`src/rtl/gol_engine.sv`:
```
`default_nettype none
// ============================================================================
// Module      : gol_engine
// Description : Conway Game-of-Life evolution core for an 8x8 board.
//               Captures a seed board from the pattern loader, then evolves it
//               one generation per step pulse (IDLE) or once every TICK_DIV
//               clocks (RUN). Board, generation count and status flags are
//               all registered.
// Ports       : clk          - system clock, rising edge
//               rst          - asynchronous reset, active-low
//               load         - capture pattern_mat into the board
//               pattern_mat  - seed board, row 0 = [63:56], col 0 = row MSB
//               run          - 1 = free-run, 0 = single-step
//               step         - advance one generation (IDLE only)
//               board        - current generation
//               gen_count    - generations since last load, saturating
//               gen_valid    - 1-cycle pulse after each evolution
//               stable       - last evolution left the board unchanged
//               extinct      - board is all zero
// Config      : define GOL_TORUS_WRAP_EN for toroidal edge wrapping;
//               default treats cells outside the board as dead.
// Revision    : 1.0 - initial release
// ============================================================================
module gol_engine #(
   parameter int TICK_DIV = 25_000_000,
   parameter int CNT_W    = 25,
   parameter int GEN_W    = 16
) (
   input  logic             clk,
   input  logic             rst,
   input  logic             load,
   input  logic [63:0]      pattern_mat,
   input  logic             run,
   input  logic             step,
   output logic [63:0]      board,
   output logic [GEN_W-1:0] gen_count,
   output logic             gen_valid,
   output logic             stable,
   output logic             extinct
);

   typedef enum logic [0:0] {
      S_IDLE = 1'b0,
      S_RUN  = 1'b1
   } state_t;

   state_t           r_state;
   logic [CNT_W-1:0] r_presc;
   logic [63:0]      r_board;
   logic [GEN_W-1:0] r_gen;
   logic             r_gen_valid;
   logic             r_stable;
   logic             r_extinct;

   logic [63:0]      w_next;
   logic             w_tick;

   // Value of cell (r,c); coordinates may lie one step outside the board.
   function automatic logic f_cell(input logic [63:0] b, input int r, input int c);
      logic [5:0] v_idx;
`ifdef GOL_TORUS_WRAP_EN
      v_idx = 6'(63 - (8 * ((r + 8) % 8) + ((c + 8) % 8)));
      return b[v_idx];
`else
      if (r < 0 || r > 7 || c < 0 || c > 7) begin
         return 1'b0;
      end
      v_idx = 6'(63 - (8 * r + c));
      return b[v_idx];
`endif
   endfunction

   // One full generation of the life rule applied to every cell.
   function automatic logic [63:0] f_next(input logic [63:0] b);
      logic [63:0] v_out;
      logic [3:0]  v_cnt;
      logic        v_self;
      logic [5:0]  v_idx;
      v_out = '0;
      for (int r = 0; r < 8; r++) begin
         for (int c = 0; c < 8; c++) begin
            v_cnt = 4'd0;
            for (int dr = -1; dr <= 1; dr++) begin
               for (int dc = -1; dc <= 1; dc++) begin
                  if (dr != 0 || dc != 0) begin
                     v_cnt = v_cnt + {3'b000, f_cell(b, r + dr, c + dc)};
                  end
               end
            end
            v_idx        = 6'(63 - (8 * r + c));
            v_self       = b[v_idx];
            v_out[v_idx] = (v_cnt == 4'd3) || (v_self && (v_cnt == 4'd2));
         end
      end
      return v_out;
   endfunction

   assign w_next = f_next(r_board);
   assign w_tick = (r_presc == CNT_W'(TICK_DIV - 1));

   always_ff @(posedge clk or negedge rst) begin
      if (!rst) begin
         r_state     <= S_IDLE;
         r_presc     <= '0;
         r_board     <= '0;
         r_gen       <= '0;
         r_gen_valid <= 1'b0;
         r_stable    <= 1'b0;
         r_extinct   <= 1'b1;
      end else begin
         r_gen_valid <= 1'b0;
         if (load) begin
            // Load wins over everything and leaves the mode untouched.
            r_board   <= pattern_mat;
            r_gen     <= '0;
            r_stable  <= 1'b0;
            r_extinct <= (pattern_mat == 64'd0);
            r_presc   <= '0;
         end else if (r_state == S_IDLE && run) begin
            // Entering RUN swallows any simultaneous step.
            r_state <= S_RUN;
            r_presc <= '0;
         end else if (r_state == S_RUN && !run) begin
            r_state <= S_IDLE;
            r_presc <= '0;
         end else if ((r_state == S_IDLE && step) || (r_state == S_RUN && w_tick)) begin
            r_board     <= w_next;
            r_stable    <= (w_next == r_board);
            r_extinct   <= (w_next == 64'd0);
            r_gen_valid <= 1'b1;
            if (r_gen != '1) begin
               r_gen <= r_gen + GEN_W'(1);
            end
            r_presc <= '0;
         end else if (r_state == S_RUN) begin
            r_presc <= r_presc + CNT_W'(1);
         end
      end
   end

   assign board     = r_board;
   assign gen_count = r_gen;
   assign gen_valid = r_gen_valid;
   assign stable    = r_stable;
   assign extinct   = r_extinct;

endmodule
`default_nettype wire

```
`config.mk`:
```
export PLATFORM = ihp-sg13g2
export DESIGN_NAME = gol_engine
export DESIGN_NICKNAME = d
export VERILOG_FILES = /design/src/rtl/gol_engine.sv
export SDC_FILE = /design/constraint.sdc
export NUM_CORES = 1
export LEC_CHECK = 0
export ABC_AREA = 0
export BUFFER_PORTS_ARGS = -buffer_cell sg13g2_buf_2
export CAP_MARGIN = 20
export CORE_MARGIN = 24
export CORE_UTILIZATION = 33
export CTS_CLUSTER_DIAMETER = 40
export DETAILED_ROUTE_END_ITERATION = 16
export PLACE_DENSITY = 0.55
export SKIP_CTS_REPAIR_TIMING = 1
export SLEW_MARGIN = 20
export SYNTH_ARGS = -nofsm -noshare
export SYNTH_HDL_FRONTEND = slang
export SYNTH_SLANG_ARGS = --single-unit
```
`constraint.sdc`:
```
create_clock -name clk -period 3.9 [get_ports clk]
set_input_delay 0.78 -clock clk [delete_from_list [all_inputs] [get_ports clk]]
set_output_delay 0.78 -clock clk [all_outputs]
set_load 0.02 [all_outputs]
```
# == Word-level counts from Yosys, hierarchy flattened ==
# Cells that the tools add are included.
# Widths: inputs -> output; s select.
# totals
register_bits,109
latch_bits,0
ramBits,0
mem_bits_ro,0
output_inout_bits,83
word_cells,664
n_memories,0
# classes
n_addsub,351
n_mul,0
div,0
n_lt_le_gt_ge,0
eq_ne,133
shift,0
mux,28
n_bitwise,2
n_reduce_logical,143
# op_table
operator,count
$add 4x1->4,181
$eq 4x2->1 const B,122
$mux 64,4
$add 3x1->4,54
$add 2x1->3,57
$logic_not 64->1,2
$mux 25,5
$add 1x1->2,57
$mux 16,5
$logic_and 1x1->1,68
$logic_or 1x1->1,65
$eq 64x64->1,1
$add 25x1->25 const B,1
$eq 25x25->1 const B,1
$eq 3x2->1 const B,6
$add 16x1->16 const B,1
$ne 16x16->1 const B,1
$mux 1,14
$reduce_bool 2->1,3
$reduce_bool 5->1,1
$ne 2x2->1 const B,2
$reduce_and 4->1,1
$reduce_and 3->1,1
$not 1->1,2
2 further kinds,2

# == Depth between registers and ports, before layout ==
# Gate-level depths: netlist of the first run.
# depth
word_depth,15
depth_mapped,17
mapped_depth_nobuf,11

# == Worst setup path after synthesis of the first run ==
# Ideal clock, no wire load.
# synth_path
path_type,flip-flop to flip-flop
from,register r_board[28] (netlist: board[28])
to,register r_stable (netlist: stable)
setup_ns,0.129
arrival_time_ns,2.080
t_required_ns,3.771
slack_ns,1.691
path_stages_with_launch,15
path_buffers,3
period_less_slack_ns,2.209
path_cell_list,dfrbpq_1 buf_4 xnor2_1 xnor2_1 buf_2 mux2_1 a221oi_1 buf_1 mux2_1 a221oi_1 and2_1 nand4_1 nor4_2 nand4_1 o21ai_1
# synth_between
elab_chain_cells,15
elab_cells_between_ends,74
cone_classes,add/sub (35); eq/ne (17); mux (4); reduce/logical (18)
# synth_rtl
element,line,source
start: declaration,49,logic [63:0] r_board;
start signal: assignment,114,r_board <= pattern_mat;
start signal: assignment,127,r_board <= w_next;
$add 1x1->2,86,"v_cnt = v_cnt + {3'b000, f_cell(b, r + dr, c + dc)};"
$add 2x1->3,86,
$add 3x1->4,86,
$add 4x1->4 (4 in series),86,
$eq 4x2->1,92,v_out[v_idx] = (v_cnt == 4'd3) || (v_self && (v_cnt == 4'd2));
$logic_and 1x1->1,92,
$logic_or 1x1->1,92,
$eq 64x64->1 (*),128,r_stable <= (w_next == r_board);
$mux 1 (*),126,end else if ((r_state == S_IDLE && step) || (r_state == S_RUN && w_tick)) begin
$mux 1 (*),123,end else if (r_state == S_RUN && !run) begin
$mux 1 (*),119,end else if (r_state == S_IDLE && run) begin
$mux 1 (*),112,if (load) begin
end signal: assignment,128,
end: declaration,52,logic r_stable;
# Mark *: on every way between the ends. The rest lies on a longest branch, timed or not. The select of a mux whose other input is x is not followed.
# A chain may end at the register's enable or synchronous reset.

# == Final worst setup path of the first run ==
# layout_path
from,register r_board[12] (netlist: board[12])
to,register r_extinct (netlist: extinct)
# layout_between
elab_chain_cells,13
elab_cells_between_ends,65
cone_classes,add/sub (26); eq/ne (16); mux (4); reduce/logical (19)
# layout_rtl
element,line,source
$add 3x1->4,86,
$add 4x1->4 (4 in series),86,
$eq 4x2->1,92,
$logic_and 1x1->1,92,
$logic_or 1x1->1,92,
$logic_not 64->1 (*),129,r_extinct <= (w_next == 64'd0);
$mux 1 (*),126,
$mux 1 (*),123,
$mux 1 (*),119,
$mux 1 (*),112,
end signal: assignment,117,r_extinct <= (pattern_mat == 64'd0);
end signal: assignment,129,
end: declaration,53,logic r_extinct;
# Marks and branches as above.

==> out/qor.json, run 1 <==
{
  "drt-total-wl": {"value": 117, "unit": "mm"},
  "first_global_vias": {"value": 22321},
  "yosys_warnings": {"value": 1},
  "timing.hold.worst.start": {"value": "gen_count[15]"},
  "worstSetupEndpointType": {"value": "flop"},
  "top_level_ports": {"value": 152},
  "netlist_instances": {"value": 3122},
  "die_ar": {"value": 139000, "unit": "um2"},
  "max-vdd-ir-drop": {"value": 9.68, "unit": "mV"},
  "drc_violations": {"value": 0},
  "worst-endpoint-required": {"value": 4.02, "unit": "ns"},
  "most_frequent_cell_after_synthesis": {"value": "nor2_1"},
  "synth-seq-area-share": {"value": 15.3, "unit": "%"},
  "filler_free_cell_count_of_the_finished_design": {"value": 3272},
  "critPathMaxStageDelay": {"value": 0.27, "unit": "ns"},
  "holdPathEnd": {"value": "gen_count[15]"},
  "synth_xor_xnor_area_share": {"value": 11.8, "unit": "%"},
  "grt_start_max_net_pins": {"value": 17},
  "pins_over_their_fanout_limit": {"value": 1},
  "failed_checks": {"value": "fanout limit"},
  "design_power_total": {"value": 7.97, "unit": "mW"},
  "synth-compound-area-share": {"value": 23.1, "unit": "%"},
  "final_core_util": {"value": 34.9, "unit": "%"},
  "register_bit_total_from_synthesis": {"value": 109},
  "wire_length_of_the_first_global_routing_pass": {"value": 169, "unit": "mm"},
  "share_of_yosys_cell_area_claimed_by_the_top_area_cell_type": {"value": 15.3, "unit": "%"},
  "gr-usage-all-layers": {"value": 10.7, "unit": "%"},
  "cp_arrival": {"value": 3.03, "unit": "ns"},
  "final_layout_size_suffix_gt1_share": {"value": 5.56, "unit": "%"},
  "cp-startpoint": {"value": "board[12]"},
  "route.detailed.wl_per_inst": {"value": 35.9, "unit": "um"},
  "yosys-top-cells-area": {"value": "dfrbpq_1 15%, o21ai_1 8.8%, xnor2_1 8.8%, nor2_1 7.1%, nand2_1 6.3%"},
  "number_of_detailed_route_iterations_in_the_first_pass": {"value": 6},
  "via_count": {"value": 23486},
  "mappedNetlistArea": {"value": 34800, "unit": "um2"},
  "drtAntennaViolNets": {"value": 0},
  "antennaDiodeCount": {"value": 0},
  "max_freq": {"value": 343, "unit": "MHz"},
  "timing.clock.skew": {"value": 0.0173, "unit": "ns"},
  "worstReg2RegStart": {"value": "board[12]"},
  "numPlacedInstances": {"value": 3252},
  "grt_overflow_total": {"value": 0},
  "finalCriticalPeriod": {"value": 2.92, "unit": "ns"},
  "synth.lib_cells_used.distinct": {"value": 34},
  "path_delay_family": {"value": "simple AND/OR/NAND/NOR gates"},
  "htree_levels": {"value": 4},
  "core_area": {"value": 104000, "unit": "um2"},
  "path_max_fanout": {"value": 8},
  "antenna_found_initial": {"value": 0},
  "synthDominantAreaCellType": {"value": "dfrbpq_1"},
  "power_leakage": {"value": 4320, "unit": "nW"},
  "crit_type": {"value": "flop to flop"},
  "yosys-mux-area-fraction": {"value": 4.17, "unit": "%"},
  "min_path_cells": {"value": 2},
  "clock_tree.root_cell": {"value": "buf_16"},
  "rows": {"value": 85},
  "dr.first_iter.drc_count": {"value": 1927},
  "crit_path_start_kind": {"value": "flop"},
  "crit-reg2reg-capture": {"value": "extinct"},
  "area_added_between_synthesis_and_finish": {"value": 4.47, "unit": "%"},
  "dieHeight": {"value": 373, "unit": "um"},
  "synth.net_count": {"value": 3191},
  "finish.instance_area": {"value": 36400, "unit": "um2"},
  "start_util": {"value": 33.4, "unit": "%"},
  "ff2ff_path_depth": {"value": 14},
  "detailedPlace.worstSlack": {"value": 1.10, "unit": "ns"},
  "path_cells": {"value": "buf_1, buf_1, buf_1, xnor2_1, xnor2_1, xnor2_1, and3_1, nor4_1, o21ai_1, nor2_1, or3_1, nor4_1, nand4_1, a21o_1"},
  "fin_tns_setup": {"value": 0, "unit": "ns"},
  "critical_path_buf_inv_count": {"value": 3},
  "num_tap_cells": {"value": 0},
  "fin_nets": {"value": 3340},
  "place.port_buffers": {"value": 151},
  "ctsLongestPathBuffers": {"value": 2},
  "detail_route.vias_per_cell": {"value": 7.18},
  "tritoncts.num_buffers": {"value": 17},
  "place.detailed.hpwl": {"value": 98.3, "unit": "mm"},
  "synth_simple_gate_area_share": {"value": 34.9, "unit": "%"},
  "holdWs": {"value": 0.310, "unit": "ns"},
  "final_hold_viol_count": {"value": 0},
  "mean_post_synth_cell_area": {"value": 11.1, "unit": "um2"},
  "gp_routability_congestion": {"value": 0.581},
  "clock_sinks": {"value": 109},
  "drv.max_cap_violation_count": {"value": 0},
  "cpMaxStageDelayCell": {"value": "nor4_1"},
  "outcome": {"value": "finished, violations left"},
  "grt_setup_unrepaired": {"value": "no"},
  "largest_family_of_logic_cells_by_synthesized_area": {"value": "simple AND/OR/NAND/NOR gates"},
  "setup_slack": {"value": 0.984, "unit": "ns"},
  "place_area": {"value": 35600, "unit": "um2"},
  "fin_crit_share": {"value": 74.8, "unit": "%"},
  "slew_viol_final": {"value": 0},
  "hold_class": {"value": "flop to flop"},
  "rrSetupSlack": {"value": 0.98, "unit": "ns"},
  "pwr_density_cell": {"value": 219, "unit": "nW/um2"},
  "setup_viol": {"value": 0},
  "worst_pin_slew": {"value": 0.765, "unit": "ns"},
  "slew_headroom": {"value": 69.5, "unit": "%"},
  "clkSlewWorstSetupHoldPaths": {"value": 0.03, "unit": "ns"},
  "tritoncts_clock_tree": {"value": "built"},
  "yosys-top-cells-count": {"value": "342 x nor2_1, 339 x o21ai_1, 303 x nand2_1"},
  "ys.flop_type": {"value": "dfrbpq_1"},
  "clk-insertion-delay-late": {"value": 0.24, "unit": "ns"},
  "chipWidth": {"value": 373, "unit": "um"}
}
-- power by group --
| group | internal [mW] | total (mW) | switching, mW |
|---|---|---|---|
| registers | 1.61 | 1.72 | 0.108 |
| clock network | 0.633 | 1.03 | 0.391 |
| logic | 1.91 | 5.22 | 3.31 |
| total | 4.16 | 7.97 | 3.81 |
-- per-layer routing --
layer / wire length (um) / track usage [%] / up-vias
Metal1: - / - / 11180
Metal2: 51000 / 24.0 / 11134
Metal3: 56200 / 18.7 / 1115
Metal4: 9600 / 0.629 / 57
Metal5: 617 / 0.0540 / -
-- worst reg2reg max path, delay by kind of cell (launching register included) --
kind	cells	stage delay [ns]
flip-flops	1	0.23
AO/OA/AOI/OAI	2	0.37
AND/OR/NAND/NOR	6	1.05
buffers and inverters	3	0.57
XOR/XNOR	3	0.58
-- worst max path at each step --
stage                     slack (ns)       to  cells past startpoint
after floorplan                 1.69   stable                     14
final                           0.98  extinct                     14
after global placement          1.08  extinct                     13
after CTS                       1.01   stable                     11
after detailed placement        1.10  extinct                     13
after global routing            0.78   stable                     11
-- state kept, by name, indices dropped and copies added (netlist names) --
| register | cells |
|---|---|
| board | 64 |
| r_presc | 25 |
| gen_count | 16 |
| extinct | 1 |
| gen_valid | 1 |
| r_state | 1 |
| stable | 1 |
-- layout by cell type (no fill, tap or decap), drive strengths merged, types with 83 or more instances in the layout --
cell type,count
dfrbpq,109
a21oi,236
nor4,100
nand3,91
buf,541
nand2,303
o21ai,339
xnor2,211
nor3,124
a22oi,85
nor2,342
a221oi,83
and2,129
-- logic make-up after synthesis --
group,count (synthesis)
AOI/OAI and AO/OA,798
xor gates and xnor gates,282
buffers and inverters,471
DFF,109
muxes,80
and+or+nand+nor,1382
-- cell type report --
type                       count  area [um2]
sequential                   109        5340
fill                        7234       67900
timing repair buffer         524        4080
clock inverter                 3        16.3
multi-input combinational   2542       25700
clock buffer                  17         771
inverter                      77         421
Note: power is estimated with default switching activity, not from simulation.
==> inputs of run 2 (changes only) <==
Clock period 3.9 ns to 2.69 ns, I/O delays scaled along.
==> run 2 against run 1 <==
Compared with the run above: the flow still finishes with violations (fanout limit); largest power group unchanged; non-clock buffer count increased by 108; flip-flop and latch count unchanged; critical path type unchanged; utilization increased by 0.91 points; via count increased by 1.3%; register-to-register slack got worse by 0.92 ns; worst setup slack got worse by 0.92 ns.
==> out/qor.json, run 2 (synthesized netlist as in run 1, its figures left out) <==
{
  "fin_tns_setup": {"value": 0, "unit": "ns", "change": "unchanged"},
  "grt_setup_unrepaired": {"value": "yes"},
  "n_fill_cell": {"value": 7237, "change": "+0.041%"},
  "drtAntennaViolNets": {"value": 0, "change": "unchanged"},
  "top_level_ports": {"value": 152, "change": "unchanged"},
  "first_global_vias": {"value": 22698, "change": "+1.7%"},
  "tritoncts_clock_tree": {"value": "built"},
  "htree_levels": {"value": 4, "change": "unchanged"},
  "drc_violations": {"value": 0, "change": "unchanged"},
  "antennaDiodeCount": {"value": 0, "change": "unchanged"},
  "dieHeight": {"value": 373, "unit": "um", "change": "unchanged"},
  "filler_free_cell_count_of_the_finished_design": {"value": 3380, "change": "+3.3%"},
  "gp_routability_congestion": {"value": 0.592, "change": "+1.8%"},
  "outcome": {"value": "finished, violations left"},
  "design_power_total": {"value": 11.8, "unit": "mW", "change": "+48%"},
  "start_util": {"value": 33.4, "unit": "%", "change": "unchanged"},
  "pwr_density_cell": {"value": 317, "unit": "nW/um2", "change": "+44%"},
  "max_freq": {"value": 381, "unit": "MHz", "change": "+11%"},
  "drt-total-wl": {"value": 119, "unit": "mm", "change": "+1.5%"},
  "gr-usage-all-layers": {"value": 10.9, "unit": "%", "change": "+0.22 points"},
  "chipWidth": {"value": 373, "unit": "um", "change": "unchanged"},
  "netSwitchingFraction": {"value": 47.7, "unit": "%", "change": "-0.17 points"},
  "dr.first_iter.drc_count": {"value": 2005, "change": "+4.0%"},
  "cpMaxStageDelayCell": {"value": "nand4_1"},
  "ff2ff_path_depth": {"value": 13, "change": "-1"},
  "netSwitchingPower": {"value": 5.63, "unit": "mW", "change": "+48%"},
  "place.port_buffers": {"value": 151, "change": "unchanged"},
  "path_cells": {"value": "buf_2, buf_2, or2_1, a21oi_1, a21oi_1, o21ai_1, o21ai_1, nand4_1, nor3_1, nand4_1, nor4_2, nand4_1, o21ai_1"},
  "worst_pin_slew": {"value": 0.610, "unit": "ns", "change": "-0.155 ns"},
  "share_comb_of_total_power": {"value": 66.1, "unit": "%", "change": "+0.6 points"},
  "grt_overflow_total": {"value": 0, "change": "unchanged"},
  "max-vdd-ir-drop": {"value": 14.4, "unit": "mV", "change": "+49%"},
  "place_area": {"value": 36500, "unit": "um2", "change": "+2.6%"},
  "commonest_non_fill_non_tap_cells_in_the_layout": {"value": "423 x buf_1, 342 x nor2_1, 339 x o21ai_1"},
  "finalCriticalPeriod": {"value": 2.63, "unit": "ns", "change": "-0.291 ns"},
  "clk-insertion-delay-late": {"value": 0.25, "unit": "ns", "change": "about the same"},
  "power_leakage": {"value": 4270, "unit": "nW", "change": "-1.2%"},
  "tritoncts.num_buffers": {"value": 17, "change": "unchanged"},
  "critPathMaxStageDelay": {"value": 0.32, "unit": "ns", "change": "+0.05 ns"},
  "pins_over_their_fanout_limit": {"value": 1, "change": "unchanged"},
  "num_tap_cells": {"value": 0, "change": "unchanged"},
  "final_layout_size_suffix_gt1_share": {"value": 7.04, "unit": "%", "change": "+1.5 points"},
  "setup_viol": {"value": 0, "change": "unchanged"},
  "failed_checks": {"value": "fanout limit"},
  "die_ar": {"value": 139000, "unit": "um2", "change": "unchanged"},
  "most_common_cell_after_layout_fill_and_taps_aside": {"value": "buf_1"},
  "fin_nets": {"value": 3448, "change": "+3.2%"},
  "clkSlewWorstSetupHoldPaths": {"value": 0.03, "unit": "ns", "change": "about the same"},
  "fin_crit_share": {"value": 97.6, "unit": "%", "change": "+23 points"},
  "number_of_detailed_route_iterations_in_the_first_pass": {"value": 5, "change": "-1"},
  "route.detailed.wl_per_inst": {"value": 35.2, "unit": "um", "change": "-1.8%"},
  "clock_sinks": {"value": 109, "change": "unchanged"},
  "clock_tree.root_cell": {"value": "buf_16"},
  "hold_class": {"value": "flop to flop"},
  "place.detailed.hpwl": {"value": 101, "unit": "mm", "change": "+2.5%"},
  "min_path_cells": {"value": 2, "change": "unchanged"},
  "setup_slack": {"value": 0.0649, "unit": "ns", "change": "-0.919 ns"},
  "wire_length_of_the_first_global_routing_pass": {"value": 171, "unit": "mm", "change": "+1.2%"},
  "worst-endpoint-required": {"value": 2.80, "unit": "ns", "change": "-1.22 ns"},
  "slew_headroom": {"value": 75.7, "unit": "%", "change": "+6.2 points"},
  "core_area": {"value": 104000, "unit": "um2", "change": "unchanged"},
  "final_core_util": {"value": 35.8, "unit": "%", "change": "+0.91 points"},
  "largest_register_ffs": {"value": 64, "change": "unchanged"},
  "ctsLongestPathBuffers": {"value": 2, "change": "unchanged"},
  "power_report.internal_total": {"value": 6.18, "unit": "mW", "change": "+49%"},
  "detail_route.vias_per_cell": {"value": 7.04, "change": "-1.9%"},
  "timing.clock.skew": {"value": 0.0265, "unit": "ns", "change": "+0.00915 ns"},
  "finish.instance_area": {"value": 37300, "unit": "um2", "change": "+2.6%"},
  "area_added_between_synthesis_and_finish": {"value": 7.20, "unit": "%"},
  "path_max_fanout": {"value": 8, "change": "unchanged"},
  "antenna_found_initial": {"value": 0, "change": "unchanged"},
  "via_count": {"value": 23790, "change": "+1.3%"},
  "crit_path_start_kind": {"value": "flop"},
  "cp_arrival": {"value": 2.73, "unit": "ns", "change": "-0.30 ns"},
  "drv.max_cap_violation_count": {"value": 0, "change": "unchanged"},
  "crit_type": {"value": "flop to flop"},
  "rows": {"value": 85, "change": "unchanged"},
  "numPlacedInstances": {"value": 3360, "change": "+3.3%"},
  "grt_start_max_net_pins": {"value": 17, "change": "unchanged"},
  "holdWs": {"value": 0.323, "unit": "ns", "change": "+0.0131 ns"},
  "detailedPlace.worstSlack": {"value": 0.141, "unit": "ns", "change": "-0.960 ns"},
  "pwr-share-clk": {"value": 12.6, "unit": "%", "change": "-0.3 points"},
  "slew_viol_final": {"value": 0, "change": "unchanged"},
  "power.sequential.fraction": {"value": 21.3, "unit": "%", "change": "-0.3 points"},
  "final_hold_viol_count": {"value": 0, "change": "unchanged"},
  "worstSetupEndpointType": {"value": "flop"}
}
run 2: cell count changes in the layout (fill, tap and decap cells not counted):
cell and delta:
buf_1 +53, nor4_1 -1, buf_2 +50, buf_4 +2, nor4_2 +1, buf_8 +3
run 2: path summary, 6_finish.rpt:
path                                    start             to  slack (ns)
worst max-delay path                board[10]         stable        0.06
worst min-delay path            gen_count[15]  gen_count[15]        0.32
worst max register to register      board[10]         stable        0.06
worst min register to register  gen_count[15]  gen_count[15]        0.32
max in group asynchronous                 rst   gen_count[0]        1.40
min in group asynchronous                 rst    r_presc[19]        0.57
run 2: final cells by class:
| class | instances | area, um2 | share of cell area, % |
|---|---|---|---|
| Multi-Input combinational cell | 2542 | 25700 | 69.0 |
| Sequential cell | 109 | 5340 | 14.3 |
| Timing Repair Buffer | 632 | 5020 | 13.5 |
| Clock buffer | 17 | 771 | 2.07 |
| Inverter | 77 | 421 | 1.13 |
| Clock inverter | 3 | 16.3 | 0.0438 |
run 2: power by group through the flow:
stage | sequential (mW) | clock (mW) | combinational [mW]
global route | 2.53 | 1.59 | 8.42
global placement | 2.53 | 0 | 7.60
finish | 2.52 | 1.49 | 7.80
floorplan | 2.47 | 0 | 5.44
detailed placement | 2.53 | 0 | 7.58
CTS | 2.51 | 1.52 | 7.62
run 2: worst max-delay path, delay by kind of cell, from the launching register on:
family | cells | cell delay (ns)
compound gates | 5 | 0.68
buf+inv | 2 | 0.32
flops | 1 | 0.28
simple gates | 6 | 1.21
run 2: metal layers:
| layer | wire length [um] | global-route usage, % | vias to the layer above |
|---|---|---|---|
| Metal4 | 9090 | 0.675 | 52 |
| Metal5 | 801 | 0.0590 | - |
| Metal2 | 52300 | 24.6 | 11227 |
| Metal1 | - | - | 11417 |
| Metal3 | 57000 | 19.0 | 1094 |
==> inputs of run 3 (changes only) <==
Settings changed: CTS_BUF_LIST set to sg13g2_buf_4.
==> run 3 against run 2 <==
Compared with the run above: the run still ends with fanout limit unresolved; flip-flop and latch count unchanged; critical endpoint unchanged; die area unchanged; clock skew up 0.0081 ns; first-iteration DRC count down 5.2%; hold slack worse by 0.0078 ns; critical path depth unchanged; sequential share of layout area up 0.21 points; critical path type unchanged; non-clock buffer count up 2; sequential power about the same; clock power down 53%; cell count about the same; register-to-register slack worse by 0.04 ns.
==> out/qor.json, run 3 (synthesized netlist as in run 1, its figures left out) <==
{
  "crit_type": {"value": "flop to flop"},
  "largest_register_ffs": {"value": 64, "change": "unchanged"},
  "cp_arrival": {"value": 2.93, "unit": "ns", "change": "+0.20 ns"},
  "detail_route.vias_per_cell": {"value": 7.03, "change": "-0.13%"},
  "antennaDiodeCount": {"value": 0, "change": "unchanged"},
  "wl_metal4": {"value": 8.28, "unit": "mm", "change": "-8.9%"},
  "worstSetupEndpointType": {"value": "flop"},
  "drc_violations": {"value": 0, "change": "unchanged"},
  "core_area": {"value": 104000, "unit": "um2", "change": "unchanged"},
  "gr-usage-all-layers": {"value": 10.9, "unit": "%", "change": "-0.016 points"},
  "drt-total-wl": {"value": 119, "unit": "mm", "change": "-0.26%"},
  "clock_sinks": {"value": 109, "change": "unchanged"},
  "wire_length_of_the_first_global_routing_pass": {"value": 170, "unit": "mm", "change": "-0.22%"},
  "first_global_vias": {"value": 22661, "change": "-0.16%"},
  "via_count": {"value": 23774, "change": "-0.067%"},
  "timing.clock.skew": {"value": 0.0346, "unit": "ns", "change": "+0.00808 ns"},
  "finalCriticalPeriod": {"value": 2.67, "unit": "ns", "change": "+0.0444 ns"},
  "drtAntennaViolNets": {"value": 0, "change": "unchanged"},
  "final_core_util": {"value": 35.3, "unit": "%", "change": "-0.48 points"},
  "clk-insertion-delay-late": {"value": 0.39, "unit": "ns", "change": "+0.14 ns"},
  "n_fill_cell": {"value": 7277, "change": "+0.55%"},
  "final_layout_size_suffix_gt1_share": {"value": 7.16, "unit": "%", "change": "+0.11 points"},
  "clkSlewWorstSetupHoldPaths": {"value": 0.09, "unit": "ns", "change": "+0.06 ns"},
  "most_common_cell_after_layout_fill_and_taps_aside": {"value": "buf_1"},
  "failed_checks": {"value": "fanout limit"},
  "drv.max_cap_violation_count": {"value": 0, "change": "unchanged"},
  "hold_class": {"value": "primary input to flop"},
  "worst_pin_slew": {"value": 0.635, "unit": "ns", "change": "+0.0242 ns"},
  "htree_levels": {"value": 4, "change": "unchanged"},
  "tritoncts.num_buffers": {"value": 17, "change": "unchanged"},
  "max-vdd-ir-drop": {"value": 14.7, "unit": "mV", "change": "+1.8%"},
  "fin_crit_share": {"value": 99.2, "unit": "%", "change": "+1.6 points"},
  "pins_over_their_fanout_limit": {"value": 1, "change": "unchanged"},
  "grt_start_max_net_pins": {"value": 17, "change": "unchanged"},
  "gp_routability_congestion": {"value": 0.592, "change": "unchanged"},
  "dieHeight": {"value": 373, "unit": "um", "change": "unchanged"},
  "rows": {"value": 85, "change": "unchanged"},
  "ctsLongestPathBuffers": {"value": 2, "change": "unchanged"},
  "place.port_buffers": {"value": 151, "change": "unchanged"},
  "place.detailed.hpwl": {"value": 101, "unit": "mm", "change": "unchanged"},
  "crit_path_start_kind": {"value": "flop"},
  "setup_viol": {"value": 0, "change": "unchanged"},
  "fin_nets": {"value": 3450, "change": "+0.058%"},
  "max_freq": {"value": 375, "unit": "MHz", "change": "-1.7%"},
  "tritoncts_clock_tree": {"value": "built"},
  "chipWidth": {"value": 373, "unit": "um", "change": "unchanged"},
  "top_level_ports": {"value": 152, "change": "unchanged"},
  "worst-endpoint-required": {"value": 2.95, "unit": "ns", "change": "+0.15 ns"},
  "route.detailed.wl_per_inst": {"value": 35.1, "unit": "um", "change": "-0.32%"},
  "outcome": {"value": "finished, violations left"},
  "power_leakage": {"value": 4280, "unit": "nW", "change": "+0.33%"},
  "start_util": {"value": 33.4, "unit": "%", "change": "unchanged"},
  "area_added_between_synthesis_and_finish": {"value": 5.75, "unit": "%"},
  "grt_overflow_total": {"value": 0, "change": "unchanged"},
  "holdWs": {"value": 0.315, "unit": "ns", "change": "-0.00784 ns"},
  "number_of_detailed_route_iterations_in_the_first_pass": {"value": 5, "change": "unchanged"},
  "clock_tree.root_cell": {"value": "buf_4"},
  "final_hold_viol_count": {"value": 0, "change": "unchanged"},
  "slew_viol_final": {"value": 0, "change": "unchanged"},
  "num_tap_cells": {"value": 0, "change": "unchanged"},
  "pwr_density_cell": {"value": 299, "unit": "nW/um2", "change": "-5.6%"},
  "dr.first_iter.drc_count": {"value": 1900, "change": "-5.2%"},
  "wirelength_metal2": {"value": 52.9, "unit": "mm", "change": "+1.1%"},
  "slew_headroom": {"value": 74.7, "unit": "%", "change": "-0.97 points"},
  "die_ar": {"value": 139000, "unit": "um2", "change": "unchanged"},
  "grt_setup_unrepaired": {"value": "yes"},
  "commonest_non_fill_non_tap_cells_in_the_layout": {"value": "423 x buf_1, 342 x nor2_1, 339 x o21ai_1"},
  "antenna_found_initial": {"value": 0, "change": "unchanged"},
  "path_max_fanout": {"value": 8, "change": "unchanged"},
  "metal3RoutedLength": {"value": 56.8, "unit": "mm", "change": "-0.22%"}
}
-- run 3: cell count changes in the layout (fill, tap and decap cells not counted), sizes merged --
cell	previous run	this run
buf	649	651
-- run 3: area by class of cell --
type                    instances  area [um2]  area share [%]
repair buffers                634        5040            13.7
multi-input cells            2542       25700            69.9
flip-flops and latches        109        5340            14.5
clock buffers                  17         247           0.671
inverters                      77         421            1.14
clock inverters                 3        16.3          0.0444
-- run 3: where the power goes --
group	switching, mW	internal (mW)	total [mW]
Sequential	0.173	2.32	2.50
Clock	0.453	0.237	0.694
Combinational	4.88	2.92	7.81
-- run 3: worst max-delay path: stages, from the launching register on --
cell      delay (ns)
dfrbpq_2        0.26
buf_2           0.15
buf_2           0.15
or2_1           0.14
a21oi_1         0.05
a21oi_1         0.13
o21ai_1         0.09
o21ai_1         0.31
nand4_1         0.34
nor3_1          0.18
nand4_1         0.26
nor4_2          0.18
nand4_1         0.15
o21ai_1         0.12
-- run 3: path summary, 6_finish.rpt --
check | start | end | slack, ns | depth (start not counted)
max | board[10] | stable | 0.02 | 13
min | pattern_mat[58] | board[58] | 0.32 | 3
max reg2reg | board[10] | stable | 0.02 | 13
min reg2reg | gen_count[15] | gen_count[15] | 0.33 | 2
max in group asynchronous | rst | gen_count[6] | 1.55 | 4
min in group asynchronous | rst | r_presc[19] | 0.43 | 1
-- run 3: metal layers --
layer,vias up,track usage (%),part of all wire [%]
Metal2,11237,24.5,44
Metal3,1048,18.9,48
Metal4,58,0.657,7.0
Metal5,-,0.120,0.70
Metal1,11431,-,-
-- run 3: per-stage QoR --
step | cells | total power [mW] | TNS (ns) | instance area, um2 | worst slack [ns]
final | 3382 | 11.0 | 0 | 36800 | 0.0205
after global routing | 3382 | 11.7 | -0.0231 | 36800 | -0.0231
after CTS | 3380 | 10.8 | 0 | 36800 | 0.138
after detailed placement | 3360 | 10.1 | 0 | 36500 | 0.141
after global placement | 3360 | 10.1 | 0 | 36500 | 0.117
after floorplan | 3122 | 7.91 | 0 | 34800 | 0.481
